==> config.mk <==
export PLATFORM = asap7
export DESIGN_NAME = key_pulse_gen
export DESIGN_NICKNAME = d
export VERILOG_FILES = /design/src/rtl/key_pulse_pkg.sv /design/src/rtl/key_channel.sv /design/src/rtl/key_pulse_gen.sv
export SDC_FILE = /design/constraint.sdc
export NUM_CORES = 1
export LEC_CHECK = 0
export CORE_MARGIN = 2
export CORE_UTILIZATION = 55
export CORNER = BC
export CTS_CLUSTER_SIZE = 14
export DETAILED_ROUTE_END_ITERATION = 7
export DONT_BUFFER_PORTS = 1
export GPL_TIMING_DRIVEN = 0
export PLACE_DENSITY = 0.76
export SLEW_MARGIN = 20
export SYNTH_ARGS = -nofsm -noshare
export SYNTH_HDL_FRONTEND = slang
export SYNTH_SLANG_ARGS = --single-unit
export TNS_END_PERCENT = 50
==> constraint.sdc <==
# times in ps, capacitances in fF
create_clock -name clk -period 280 [get_ports clk]
set_input_delay 14 -clock clk [delete_from_list [all_inputs] [get_ports clk]]
set_output_delay 14 -clock clk [all_outputs]
set_load 0.5 [all_outputs]
==> src/rtl/key_pulse_pkg.sv <==
// Shared types and constants for the key pulse generator: channel state
// encoding, default timing at 100 MHz and the key_code width helper.
package key_pulse_pkg;

    typedef enum logic [1:0] {
        WAIT_LOW = 2'd0,
        IDLE     = 2'd1,
        PRESS    = 2'd2,
        REPEAT   = 2'd3
    } chan_state_t;

    // 0.5 s before the first repeat, then 0.1 s between repeats, at 100 MHz.
    localparam int DEFAULT_HOLD_CYCLES   = 50_000_000;
    localparam int DEFAULT_REPEAT_CYCLES = 10_000_000;

    function automatic int code_width(input int n);
        return (n > 1) ? $clog2(n) : 1;
    endfunction

endpackage

==> src/rtl/key_channel.sv <==
// One button channel: two-flop resynchroniser, press/hold/repeat FSM and the
// shared hold/repeat counter. o_fire is the strobe the top level registers.
module key_channel
    import key_pulse_pkg::*;
#(
    parameter int HOLD_CYCLES   = DEFAULT_HOLD_CYCLES,
    parameter int REPEAT_CYCLES = DEFAULT_REPEAT_CYCLES
) (
    input  logic clk,
    input  logic rst,
    input  logic i_key_lvl,
    input  logic i_enable,
    output logic o_fire,
    output logic o_held
);

    localparam int CNT_W = $clog2(HOLD_CYCLES);
    localparam logic [CNT_W-1:0] HOLD_LAST   = CNT_W'(HOLD_CYCLES - 1);
    localparam logic [CNT_W-1:0] REPEAT_LAST = CNT_W'(REPEAT_CYCLES - 1);

    logic             r_sync1;
    logic             r_sync2;
    logic [1:0]       r_warm;
    chan_state_t      r_state;
    logic [CNT_W-1:0] r_cnt;
    logic             r_held;
    logic             w_s;

    assign w_s    = r_sync2;
    assign o_held = r_held;

    // Release wins over an expiry on the same edge because w_s gates every term.
    assign o_fire = i_enable && w_s &&
                    ((r_state == IDLE) ||
                     ((r_state == PRESS)  && (r_cnt == HOLD_LAST)) ||
                     ((r_state == REPEAT) && (r_cnt == REPEAT_LAST)));

    always_ff @(posedge clk) begin
        if (rst) begin
            r_sync1 <= 1'b0;
            r_sync2 <= 1'b0;
            r_warm  <= 2'b00;
            r_state <= WAIT_LOW;
            r_cnt   <= '0;
            r_held  <= 1'b0;
        end else begin
            r_sync1 <= i_key_lvl;
            r_sync2 <= r_sync1;
            // The synchroniser holds reset zeros for two edges; a key held
            // through reset must not be mistaken for a release during that time.
            r_warm  <= {r_warm[0], 1'b1};
            if (!i_enable) begin
                r_state <= WAIT_LOW;
                r_cnt   <= '0;
                r_held  <= 1'b0;
            end else begin
                case (r_state)
                    WAIT_LOW: begin
                        if (!w_s && r_warm[1]) r_state <= IDLE;
                    end
                    IDLE: begin
                        if (w_s) begin
                            r_state <= PRESS;
                            r_cnt   <= '0;
                        end
                    end
                    PRESS: begin
                        if (!w_s) begin
                            r_state <= IDLE;
                            r_cnt   <= '0;
                        end else if (r_cnt == HOLD_LAST) begin
                            r_state <= REPEAT;
                            r_held  <= 1'b1;
                            r_cnt   <= '0;
                        end else begin
                            r_cnt <= r_cnt + 1'b1;
                        end
                    end
                    REPEAT: begin
                        if (!w_s) begin
                            r_state <= IDLE;
                            r_held  <= 1'b0;
                            r_cnt   <= '0;
                        end else if (r_cnt == REPEAT_LAST) begin
                            r_cnt <= '0;
                        end else begin
                            r_cnt <= r_cnt + 1'b1;
                        end
                    end
                    default: r_state <= WAIT_LOW;
                endcase
            end
        end
    end

endmodule

==> src/rtl/key_pulse_gen.sv <==
// Turns debounced button levels into single-cycle command pulses with
// hold-to-repeat, plus a lowest-index-wins key code.
module key_pulse_gen
    import key_pulse_pkg::*;
#(
    parameter int N_KEYS        = 4,
    parameter int HOLD_CYCLES   = DEFAULT_HOLD_CYCLES,
    parameter int REPEAT_CYCLES = DEFAULT_REPEAT_CYCLES
) (
    input  logic                              clk,
    input  logic                              rst,
    input  logic [N_KEYS-1:0]                 key_lvl,
    input  logic                              enable,
    output logic [N_KEYS-1:0]                 pulse,
    output logic [N_KEYS-1:0]                 held,
    output logic                              key_valid,
    output logic [code_width(N_KEYS)-1:0]     key_code
);

    localparam int CODE_W = code_width(N_KEYS);

    logic [N_KEYS-1:0] w_fire;
    logic [CODE_W-1:0] w_code;
    logic [N_KEYS-1:0] r_pulse;
    logic              r_key_valid;
    logic [CODE_W-1:0] r_key_code;

    genvar gi;
    generate
        for (gi = 0; gi < N_KEYS; gi++) begin : g_chan
            key_channel #(
                .HOLD_CYCLES   (HOLD_CYCLES),
                .REPEAT_CYCLES (REPEAT_CYCLES)
            ) u_chan (
                .clk       (clk),
                .rst       (rst),
                .i_key_lvl (key_lvl[gi]),
                .i_enable  (enable),
                .o_fire    (w_fire[gi]),
                .o_held    (held[gi])
            );
        end
    endgenerate

    // Scan downward so the lowest set index is the last one written.
    always_comb begin
        w_code = '0;
        for (int i = N_KEYS - 1; i >= 0; i--) begin
            if (w_fire[i]) w_code = CODE_W'(i);
        end
    end

    always_ff @(posedge clk) begin
        if (rst) begin
            r_pulse     <= '0;
            r_key_valid <= 1'b0;
            r_key_code  <= '0;
        end else begin
            r_pulse     <= w_fire;
            r_key_valid <= |w_fire;
            r_key_code  <= w_code;
        end
    end

    assign pulse     = r_pulse;
    assign key_valid = r_key_valid;
    assign key_code  = r_key_code;

endmodule

After elaboration in Yosys (flattened, before gate mapping)
Cells that the tools add are included.
{ "op_classes": {"n_reduce_logical": 60, "add_sub_neg": 4, "n_eq_ne": 44, "n_bitwise": 1, "n_mux": 71} }
{ "ops": {"columns": ["cell", "n"], "rows": [
  ["2-to-1 mux 26 bit", 20],
  ["case mux 26 bit (3 select lines)", 4],
  ["adder 26 x 1 -> 26 bit (second input constant)", 4],
  ["== test 26 x 24 -> 1 bit (second input constant)", 4],
  ["== test 26 bit (second input constant)", 4],
  ["2-to-1 mux 2 bit", 22],
  ["case mux 2 bit (4 select lines)", 4],
  ["AND reduction 4 bit", 8],
  ["!= test 2 x 1 -> 1 bit (second input constant)", 12],
  ["logical AND 1 bit", 20],
  ["2-to-1 mux 1 bit", 17],
  ["== test 2 bit (second input constant)", 8],
  ["!= test 2 bit (second input constant)", 8],
  ["!= test 3 bit (second input constant)", 4],
  ["nonzero test 3 bit", 4],
  ["== test 2 x 1 -> 1 bit (second input constant)", 4],
  ["zero test 2 bit", 4],
  ["logical OR 1 bit", 8],
  ["case mux 1 bit (2 select lines)", 4],
  ["AND reduction 2 bit", 4],
  ["nonzero test 2 bit", 4],
  ["zero test 1 bit", 4],
  ["OR reduction 2 bit", 2],
  ["OR reduction 4 bit", 1],
  ["other kinds (2)", 2]
]} }
{ "totals": {"reg_bits": 139, "input_bits": 7, "wordCells": 212, "out_inout_bits": 11} }

Depth between registers and ports, before layout
Gate-level depths: netlist (run 1).
{ "logic_depth": {"ltp_word": 8, "depth_mapped": 9, "depth_no_buf": 6} }

Hierarchy
Synthesis (run 1) repeated with hierarchy kept, for this count alone.
{ "hier_totals": {"cells_unflattened": 689, "area_unflattened_um2": 96.957} }
{ "by_module_without_submodules": {"columns": ["mod", "area_per_inst_um2", "cells_per_inst", "n_inst", "seq_area_each_um2"], "rows": [
  ["key_channel (g_chan[0].u_chan ...)", 23.897, 167, 3, 9.623],
  ["key_channel (g_chan[3].u_chan)", 21.812, 160, 1, 9.623],
  ["key_pulse_gen", 3.455, 28, 1, 2.041]
]} }

Least setup slack after synthesis (run 1)
OpenSTA, ideal clock, no wires.
{ "synth_timing": {"kind": "reg2reg", "start": "register g_chan[3].u_chan.r_cnt[3]", "end": "register g_chan[3].u_chan.r_cnt[23]", "required_time_ps": 265.1, "setup_time_ps": 14.9, "stages_incl_launch_ff": 8, "path_buffers": 1, "arrival_ps": 248.3, "setup_slack_ps": 16.9, "synth_period_minus_slack_ps": 263.1, "path_cell_list": "DFFHQNx1 > OR4x1 > OR5x1 > OR4x1 > OR5x1 > BUFx2 > XOR2x2 > AND2x4"} }
{ "synth_between": {"elab_chain_cells": 4, "elab_cells_between_ends": 8} }
{ "synth_rtl": {"columns": ["item", "line", "rtl"], "rows": [
  ["from (decl)", "key_channel.sv:25", "logic [CNT_W-1:0] r_cnt;"],
  ["from (signal assigned)", "key_channel.sv:76", "r_cnt <= r_cnt + 1'b1;"],
  ["from (signal assigned)", "key_channel.sv:87", "r_cnt <= r_cnt + 1'b1;"],
  ["adder 26 x 1 -> 26 bit (tied with other cells)", "key_channel.sv:76, key_channel.sv:87", null],
  ["2-to-1 mux 26 bit, on equally long branches", "key_channel.sv:84, key_channel.sv:71", null],
  ["2-to-1 mux 26 bit, on equally long branches", "key_channel.sv:80, key_channel.sv:68", null],
  ["case mux 26 bit (3 select lines) (*)", "key_channel.sv:57", "case (r_state)"]
]} }
Mark *: on every way between the ends. The rest lies on a longest branch, timed or not.
A chain may end at the register's enable or synchronous reset.

Worst setup path after layout (run 1)
{ "layout_timing": {"start": "register g_chan[3].u_chan.r_cnt[3]", "end": "register g_chan[3].u_chan.r_cnt[12]"} }
The elaborated chain is that of the path after synthesis.

==> results of run 1 <==
[layout make-up]
class / instances / share of cell area (%)
inverter: 59 / 2.496
sequential: 133 / 37.51
buffer: 31 / 2.538
timing repair buffer: 28 / 1.974
clock buffer: 26 / 4.879
tap: 94 / 2.651
multi-input combinational: 477 / 47.89
clock inverter: 1 / 0.07050
[where the power goes]
| part | switching, mW | internal (mW) |
|---|---|---|
| clock network | 0.272 | 0.496 |
| registers | 0.00242 | 0.721 |
| logic | 0.0243 | 0.0192 |
| total | 0.299 | 1.24 |
[metal layers]
layer	vias to the layer above	wire [um]	global-route usage [%]
M7	-	0	0
M6	0	0	0
M5	0	20	1.480
M4	29	104	2.200
M3	231	765	13.50
M2	3364	623	14.91
M1	2515	-	-
[synth_stat cells, types with 2 or more instances]
cell type  count  share of area, %
NAND2x1       55               5.1
OA31x2         2              0.47
AND3x2        10               1.1
AND2x4        10               1.6
AND2x2        43               4.0
OAI21x1       27               3.4
AOI21x1        2              0.25
XNOR2x2       12               2.1
OR5x1         22               2.7
OR4x1         36               3.9
BUFx3          2              0.19
BUFx6f         2              0.31
XOR2x2        25               4.3
AND4x1         9              0.98
DFFHQNx1     133                41
AND3x1        56               5.2
AO21x1        11               1.0
NOR3x1         3              0.51
OR3x1         48               4.5
INVx1         59               2.8
BUFx2         26               2.0
OA21x2        21               2.3
AND5x1         6              0.75
OA211x2       12               1.5
AOI221x1       3              0.65
OR2x2         30               2.8
NOR2x1        27               2.5
[kinds of logic after synthesis]
family                 after synthesis  synth area share, %
AND/OR/NAND/NOR                    356                35.97
flip-flops                         133                41.48
buffers and inverters               90                5.567
AO/OA/AOI/OAI                       84                10.63
XOR/XNOR                            37                6.346
[stage by stage]
stage                     std cells  hold WS, ps  area, um^2  power [mW]
after global routing            849        1.570       103.4       1.569
after CTS                       849      0.05480       103.4       1.543
after detailed placement        794        16.39       96.24      0.7797
after global placement          794        16.39       96.24      0.7794
final                           849        2.496       103.4       1.536
after floorplan                 700        16.15       93.50      0.7750
[worst max-delay path by stage]
stage | slack (ps) | from | end | depth (start not counted)
final | 8 | g_chan[3].u_chan.r_cnt[3] | g_chan[3].u_chan.r_cnt[12] | 8
after global placement | 6 | g_chan[3].u_chan.r_cnt[3] | g_chan[3].u_chan.r_cnt[23] | 7
after floorplan | 17 | g_chan[3].u_chan.r_cnt[3] | g_chan[3].u_chan.r_cnt[23] | 7
after global routing | 3 | g_chan[3].u_chan.r_cnt[3] | g_chan[3].u_chan.r_cnt[9] | 8
after detailed placement | 6 | g_chan[3].u_chan.r_cnt[3] | g_chan[3].u_chan.r_cnt[23] | 7
after CTS | 11 | g_chan[3].u_chan.r_cnt[3] | g_chan[3].u_chan.r_cnt[23] | 7
[registers in the layout (all words and copies together), names as in the netlist]
| name | flops |
|---|---|
| g_chan.u_chan.r_state | 8 |
| g_chan.u_chan.r_sync2 | 4 |
| pulse | 4 |
| key_code | 2 |
| g_chan.u_chan.r_sync1 | 4 |
| g_chan.u_chan.r_cnt | 104 |
| key_valid | 1 |
| g_chan.u_chan.r_warm | 2 |
| g_chan.u_chan.o_held | 4 |
[worst reg2reg max path: stages, from the launching register on]
cell and delay (ps):
DFFHQNx1 44, OR4x1 34, OR5x1 45, OR5x1 41, AO221x1 24, OA211x2 28
BUFx6f 16, BUFx12f 18, AND2x4 17
==> impl_metrics.json, run 1 <==
{
  "drc": 0,
  "cts_tree": "built",
  "arrival_ps": 328,
  "cp_max_fo": 10,
  "drtAntennaViolNets": 0,
  "syn_avg_cell_area_um2": 0.1336,
  "final_common_cell": "DFFHQNx1",
  "worstHoldStart": "rst",
  "gr-total-overflow": 0,
  "cts-resized-gates": 0,
  "rr_worst_depth": 8,
  "fp.dieH_um": 17.04,
  "yosysUniqueCellTypes": 35,
  "final-hold-violation-count": 0,
  "cts_hold_buffers": 28,
  "nFillCells": 809,
  "cp_slowest_cell": "OR5x1",
  "p_leak_nw": 66.06,
  "grt_max_degree": 17,
  "clockRootBuffer": "BUFx4",
  "rows": 47,
  "htreeDepth": 4,
  "min_to": "g_chan[3].u_chan.r_sync2",
  "min_period_over_period_pct": 97.23,
  "worstHoldPathCells": 5,
  "crit_type": "reg2reg",
  "via_per_inst": 7.231,
  "drv_slew": 0,
  "drtIter0Drc": 114,
  "synth_nets": 707,
  "cp-end-kind": "register",
  "wirelength_um": 1514,
  "tns_ps": 0,
  "powerDensity_mw_per_mm2": 14850,
  "reg2reg_to": "g_chan[3].u_chan.r_cnt[12]",
  "die-area_um2": 290.3,
  "cts_setup_buffers": 0,
  "drv_cap": 0,
  "vdd_drop_max_uv": 5175,
  "wl_per_cell_um": 1.783,
  "synth_warnings": 1,
  "tightest_slew_ps": 56.25,
  "gp_congestion": 0.5444,
  "io_pins": 18,
  "outcome": "completed",
  "hp-class": "in2reg",
  "cts_buffers": 17,
  "syn_to_final_growth_pct": 10.59,
  "initial_core_util_pct": 56.85,
  "post-place-ws_ps": 5.996,
  "fin_util_pct": 62.87,
  "hpwl_um": 1078,
  "die_x_um": 17.04,
  "antenna-diode-count": 0,
  "cp_top_family": "simple AND/OR/NAND/NOR gates",
  "rrSetupSlack_ps": 8,
  "skew_ps": 3.439,
  "crit_chain": "OR4x1, OR5x1, OR5x1, AO221x1, OA211x2, BUFx6f, BUFx12f, AND2x4",
  "period_needed_ps": 272.2,
  "setup_ws_ps": 7.763,
  "multi_input_area_um2": 49.51,
  "core-area_um2": 164.5,
  "seq_area_frac_synth_pct": 41.48,
  "synthArstFlopShare_pct": 0,
  "mostFrequentLayoutCells": "DFFHQNx1, INVx1, AND3x1",
  "final_layout_size_suffix_gt1_share_pct": 33.51,
  "synthCells": 700,
  "path_buf_inv": 2,
  "firstDrtPassIters": 4,
  "syn-cell-area_um2": 93.50,
  "clock_latency_ps": 61,
  "timing.rr.start": "g_chan[3].u_chan.r_cnt[3]",
  "vias": 6139,
  "fmax_mhz": 3673,
  "cp-start-kind": "register",
  "grt_pass1_vias": 5752,
  "setup_viol": 0,
  "port_buffers": 0,
  "worst_path_most_repeated_cell": "OR5x1",
  "yosys_most_used_dff": "DFFHQNx1",
  "critPathRequiredTime_ps": 336,
  "grt_pass1_wl_um": 2574,
  "clock_sinks": 133,
  "slew_headroom_pct": 82.42,
  "cp_slowest_stage_delay_ps": 45,
  "regArea_um2": 38.78,
  "grt_use_total_pct": 6.624,
  "fin_nets": 754,
  "synth_seq_cells": 133,
  "cts.clk_slew.worst_paths_ps": 11,
  "clock_path_buffers": 2,
  "rsz0062_at_grt": "no"
}
No activity file was read; power rests on OpenSTA's default activity.
==> inputs of run 2 (changes only) <==
Settings changed: SYNTH_HIERARCHICAL set to 1, SYNTH_MINIMUM_KEEP_SIZE set to 0.
==> impl_metrics.json, run 2 <==
{
  "die-area_um2": 298.5,
  "rsz0062_at_grt": "no",
  "min_period_over_period_pct": 92.17,
  "cp_max_fo": 6,
  "rrSetupSlack_ps": 22,
  "timing.rr.start": "g_chan[2].u_chan/r_cnt[0]",
  "powerDensity_mw_per_mm2": 14960,
  "p_leak_nw": 70.93,
  "arrival_ps": 309,
  "reg_top3": "g_chan.u_chan/r_cnt (104), g_chan.u_chan/r_state (8), g_chan.u_chan/r_warm (8)",
  "yosys_most_used_dff": "DFFHQNx1",
  "cts_setup_buffers": 0,
  "multi_input_area_um2": 49.12,
  "drtIter0Drc": 135,
  "gp_congestion": 0.5648,
  "syn_avg_cell_area_um2": 0.1407,
  "cts.clk_slew.worst_paths_ps": 12,
  "grt_max_degree": 17,
  "wirelength_um": 1608,
  "skew_ps": 5.864,
  "synthCells": 689,
  "yosysUniqueCellTypes": 33,
  "regArea_um2": 40.53,
  "initial_core_util_pct": 56.78,
  "gr-total-overflow": 0,
  "rows": 48,
  "drtAntennaViolNets": 0,
  "grt_pass1_vias": 5978,
  "seq_area_frac_synth_pct": 41.80,
  "dp_cells": 785,
  "fin_util_pct": 62.79,
  "slew_headroom_pct": 83.54,
  "wl_m3_um": 803,
  "io_pins": 18,
  "synth_area_leaders": "DFFHQNx1, OA211x2, XOR2x2",
  "firstDrtPassIters": 4,
  "setup_viol": 0,
  "vdd_drop_max_uv": 5434,
  "cts_buffers": 17,
  "grt_pass1_wl_um": 2701,
  "period_needed_ps": 258.1,
  "fmax_mhz": 3875,
  "fin_nets": 744,
  "final_layout_size_suffix_gt1_share_pct": 38.18,
  "critPathRequiredTime_ps": 331,
  "final-hold-violation-count": 0,
  "clock_latency_ps": 63,
  "largest_register": "g_chan.u_chan/r_cnt",
  "via_per_inst": 7.511,
  "synth_top_area_share_pct": 41.80,
  "synthArstFlopShare_pct": 0,
  "wl_per_cell_um": 1.903,
  "syn_to_final_growth_pct": 10.59,
  "outcome": "completed",
  "port_buffers": 0,
  "reg2reg_to": "key_code[1]",
  "syn-cell-area_um2": 96.96,
  "cp-end-kind": "register",
  "final_common_cell": "DFFHQNx1",
  "min_to": "g_chan[1].u_chan/r_cnt[15]",
  "die_x_um": 17.28,
  "worstHoldStart": "enable",
  "hold_ws_ps": 3.369,
  "nFillCells": 805,
  "fp.dieH_um": 17.28,
  "drc": 0,
  "clockRootBuffer": "BUFx4",
  "antenna-diode-count": 0,
  "synth_nets": 696,
  "yosysMostFrequentCell": "DFFHQNx1",
  "clock_sinks": 139,
  "crit_type": "reg2reg",
  "tns_ps": 0,
  "core-area_um2": 170.8,
  "wl_m4_um": 112,
  "stdcell_count": 845,
  "tightest_slew_ps": 52.66,
  "cts_tree": "built",
  "drv_slew": 0,
  "synth_warnings": 36,
  "yosys-top-cells-count": "DFFHQNx1, INVx1, OA211x2",
  "worstHoldPathCells": 3,
  "synth_seq_cells": 139,
  "drt-m2-wl_um": 669,
  "clock_path_buffers": 2,
  "hp-class": "in2reg",
  "largest_reg_flops": 104,
  "drv_cap": 0,
  "mostFrequentLayoutCells": "DFFHQNx1, INVx1, OA211x2",
  "grt_use_total_pct": 6.659,
  "vias": 6347,
  "hpwl_um": 1121,
  "cp-start-kind": "register",
  "htreeDepth": 4,
  "rr_worst_depth": 8,
  "synth_top_cell_by_area": "DFFHQNx1"
}
-- run 2: cell count changes in the layout (fill, tap and decap cells not counted), moves of 9 or more --
cell and change:
OA211x2 +45, AND3x1 -33, NAND2x1 -27, OA21x2 +24
OR2x2 -19, AND2x2 -14, BUFx6f +14, BUFx2 -13
NOR2x1 -10, AND2x4 -9, AND3x2 -9, AOI211x1 +9
-- run 2: per-stage QoR --
step                      setup WS [ps]  instance area [um^2]  total power [mW]
final                             21.93                 107.2             1.604
after global placement            26.51                 99.76            0.8187
after global routing              15.13                 107.2             1.637
after detailed placement          24.57                 99.76            0.8191
after floorplan                   37.04                 96.96            0.8150
after CTS                         25.74                 107.2             1.610
-- run 2: metal layers --
metal	vias to the layer above	part of all wire [%]	track usage, %
M1	2566	-	-
M2	3519	42	14.67
M3	237	50	13.60
M4	25	7.0	2.364
M5	0	1.4	1.647
M6	0	0	0
M7	-	0	0
-- run 2: worst max-delay path, stage by stage, from the launching register on --
cell      delay (ps)
DFFHQNx1          47
OR4x1             44
NOR3x1            13
AND5x1            39
AND4x1            29
OA31x2            28
NOR2x1             8
OR4x1             29
INVx2              6
-- run 2: logic make-up (layout without fill, tap and decap cells) --
kind of cell | Yosys count | after routing | share of synthesized area, %
xor+xnor | 42 | 42 | 6.977
buf+inv | 102 | 162 | 7.534
compound gates | 160 | 160 | 19.28
flops | 139 | 139 | 41.80
simple gates | 246 | 246 | 24.41
-- run 2: worst max-delay path by stage --
stage	slack (ps)	end	startpoint	cells after the start
finish	22	key_code[1]	g_chan[2].u_chan/r_cnt[0]	8
detailed placement	25	key_code[1]	g_chan[2].u_chan/r_cnt[0]	8
floorplan	37	key_code[1]	g_chan[2].u_chan/r_cnt[0]	8
global placement	27	key_code[1]	g_chan[2].u_chan/r_cnt[0]	8
CTS	26	key_code[1]	g_chan[2].u_chan/r_cnt[0]	8
global route	15	key_code[1]	g_chan[2].u_chan/r_cnt[0]	8
-- run 2: cell type report --
type                    count  area share [%]
clock inverters             3          0.2312
plain buffers              34           4.025
flip-flops and latches    139           37.80
repair buffers             29           1.972
well taps                  96           2.611
clock buffers              28           4.759
inverters                  68           2.788
multi-input cells         448           45.81
-- run 2: report_power, final --
group	switching, mW	total, mW	internal (mW)
combinational	0.0264	0.0509	0.0245
sequential	0.00370	0.758	0.754
clock	0.294	0.796	0.502
-- run 2: timing repair --
| action | 4_1_cts | 5_1_grt |
|---|---|---|
| hold endpoints to repair | 45 | 0 |
| hold buffers | 29 | 0 |
| resized for setup | 0 | 0 |
==> inputs of run 3 (changes only) <==
Settings changed: ABC_AREA set to 1, GPL_ROUTABILITY_DRIVEN set to 0, SLEW_MARGIN 20 to unset.
==> impl_metrics.json, run 3 <==
{
  "yosys_most_used_dff": "DFFHQNx1",
  "final_common_cell": "NOR2x1",
  "drtAntennaViolNets": 0,
  "outcome": "completed",
  "reg_top3": "g_chan.u_chan/r_cnt (104), g_chan.u_chan/r_state (8), g_chan.u_chan/r_warm (8)",
  "powerDensity_mw_per_mm2": 12660,
  "hp-class": "in2reg",
  "min_period_over_period_pct": 77.81,
  "stdcell_count": 1191,
  "seq_area_frac_synth_pct": 31.22,
  "synth_nets": 1025,
  "clockRootBuffer": "BUFx4",
  "drv_cap": 0,
  "initial_core_util_pct": 56.19,
  "grt_pass1_wl_um": 3054,
  "fp.dieH_um": 19.36,
  "core-area_um2": 231.1,
  "fin_nets": 1073,
  "synth_seq_cells": 139,
  "hpwl_um": 1372,
  "yosysMostFrequentCell": "NOR2x1",
  "port_buffers": 0,
  "crit_type": "reg2reg",
  "slew_headroom_pct": 84.60,
  "final-hold-violation-count": 0,
  "grt_max_degree": 17,
  "synth_top_area_share_pct": 31.22,
  "rsz0062_at_grt": "no",
  "drt-m2-wl_um": 776,
  "vdd_drop_max_uv": 6953,
  "cts_tree": "built",
  "vias": 7171,
  "dp_cells": 1130,
  "cts.clk_slew.worst_paths_ps": 13,
  "wirelength_um": 1749,
  "grt_use_total_pct": 6.109,
  "drtIter0Drc": 112,
  "fmax_mhz": 4590,
  "largest_register": "g_chan.u_chan/r_cnt",
  "syn_to_final_growth_pct": 9.399,
  "clock_sinks": 139,
  "arrival_ps": 271,
  "p_leak_nw": 86.08,
  "fin_util_pct": 61.47,
  "firstDrtPassIters": 4,
  "synth_warnings": 36,
  "synthArstFlopShare_pct": 0,
  "synthCells": 1018,
  "die_x_um": 19.36,
  "skew_ps": 4.394,
  "setup_viol": 0,
  "yosysUniqueCellTypes": 28,
  "cp-end-kind": "register",
  "grt_pass1_vias": 6942,
  "cp-start-kind": "register",
  "die-area_um2": 375.0,
  "gr-total-overflow": 0,
  "cts-resized-gates": 0,
  "critPathRequiredTime_ps": 333,
  "via_per_inst": 6.021,
  "syn-cell-area_um2": 129.8,
  "cp_max_fo": 5,
  "setup_ws_ps": 62.12,
  "clock_path_buffers": 2,
  "mostFrequentLayoutCells": "NOR2x1, NAND2x1, INVx1",
  "htreeDepth": 4,
  "wl_m3_um": 863,
  "tns_ps": 0,
  "synth_top_cell_by_area": "DFFHQNx1",
  "final_layout_size_suffix_gt1_share_pct": 29.29,
  "io_pins": 18,
  "drc": 0,
  "synth_area_leaders": "DFFHQNx1, NOR2x2, NOR2x1",
  "period_needed_ps": 217.9,
  "rrSetupSlack_ps": 62,
  "tightest_slew_ps": 49.29,
  "wl_per_cell_um": 1.469,
  "syn_avg_cell_area_um2": 0.1275,
  "rows": 56,
  "largest_reg_flops": 104,
  "drv_slew": 0,
  "clock_latency_ps": 63,
  "antenna-diode-count": 0,
  "cts_buffers": 17,
  "yosys-top-cells-count": "NOR2x1, NAND2x1, INVx1",
  "post-place-ws_ps": 61.85,
  "wl_m4_um": 85
}
==> run 3: critical path, cell delays in order (launching register included) <==
cell	delay [ps]
DFFHQNx1	48
NOR2x2	19
NAND2x2	23
NOR2x2	16
NAND2x2	15
NOR2x1	10
NAND2x1	12
AND2x2	16
AOI21x1	15
NOR2x2	14
INVx2	8
NOR2x2	7
==> run 3: power by group <==
| part | switching (mW) | internal [mW] |
|---|---|---|
| sequential | 0.00394 | 0.753 |
| clock | 0.335 | 0.627 |
| combinational | 0.0484 | 0.0309 |
| total | 0.387 | 1.41 |
==> run 3: path summary, 6_finish.rpt <==
path | end | start | cells past startpoint
min reg2reg | g_chan[1].u_chan/r_sync2 | g_chan[1].u_chan/r_sync1 | 1
max | key_code[0] | g_chan[0].u_chan/r_cnt[0] | 11
min | g_chan[0].u_chan/r_state[1] | enable | 5
max reg2reg | key_code[0] | g_chan[0].u_chan/r_cnt[0] | 11
==> run 3: cell type report <==
type                            instances  area [um^2]
Sequential cell                       139        40.53
Buffer                                 10        2.391
Clock inverter                          6       0.8165
Tap cell                              112        3.266
Multi-Input combinational cell        717        80.10
Inverter                              152        6.809
Timing Repair Buffer                   29        2.114
Clock buffer                           26        6.007
Fill cell                            1208        89.03
==> run 3: cell families after synthesis <==
family          Yosys count  share of synthesized area, %
simple gates            550                         45.20
buf+inv                 162                         7.086
compound gates          112                         9.657
xor+xnor                 55                         6.839
flops                   139                         31.22
==> run 3: timing repair <==
action | CTS | global route
setup buffers | 0 | 0
hold buffers | 29 | 0
endpoints found under the setup margin | 0 | 0
endpoints found under the hold margin | 52 | 0
==> run 3: stage by stage <==
stage | power, mW | hold WS [ps] | cell area [um^2]
after floorplan | 0.8441 | 9.206 | 129.8
after global placement | 0.8485 | 11.91 | 133.1
after detailed placement | 0.8489 | 12.13 | 133.1
after CTS | 1.809 | 1.419 | 142.0
after global routing | 1.835 | 3.257 | 142.0
final | 1.798 | 3.851 | 142.0
==> run 3: metal layers <==
layer / vias up / share of wire [%] / GRT usage [%]
M2: 3817 / 44 / 14.08
M4: 21 / 4.9 / 2.040
M3: 132 / 49 / 12.32
M5: 0 / 1.3 / 1.211
M6: 0 / 0 / 0
M7: - / 0 / 0
M1: 3201 / - / -
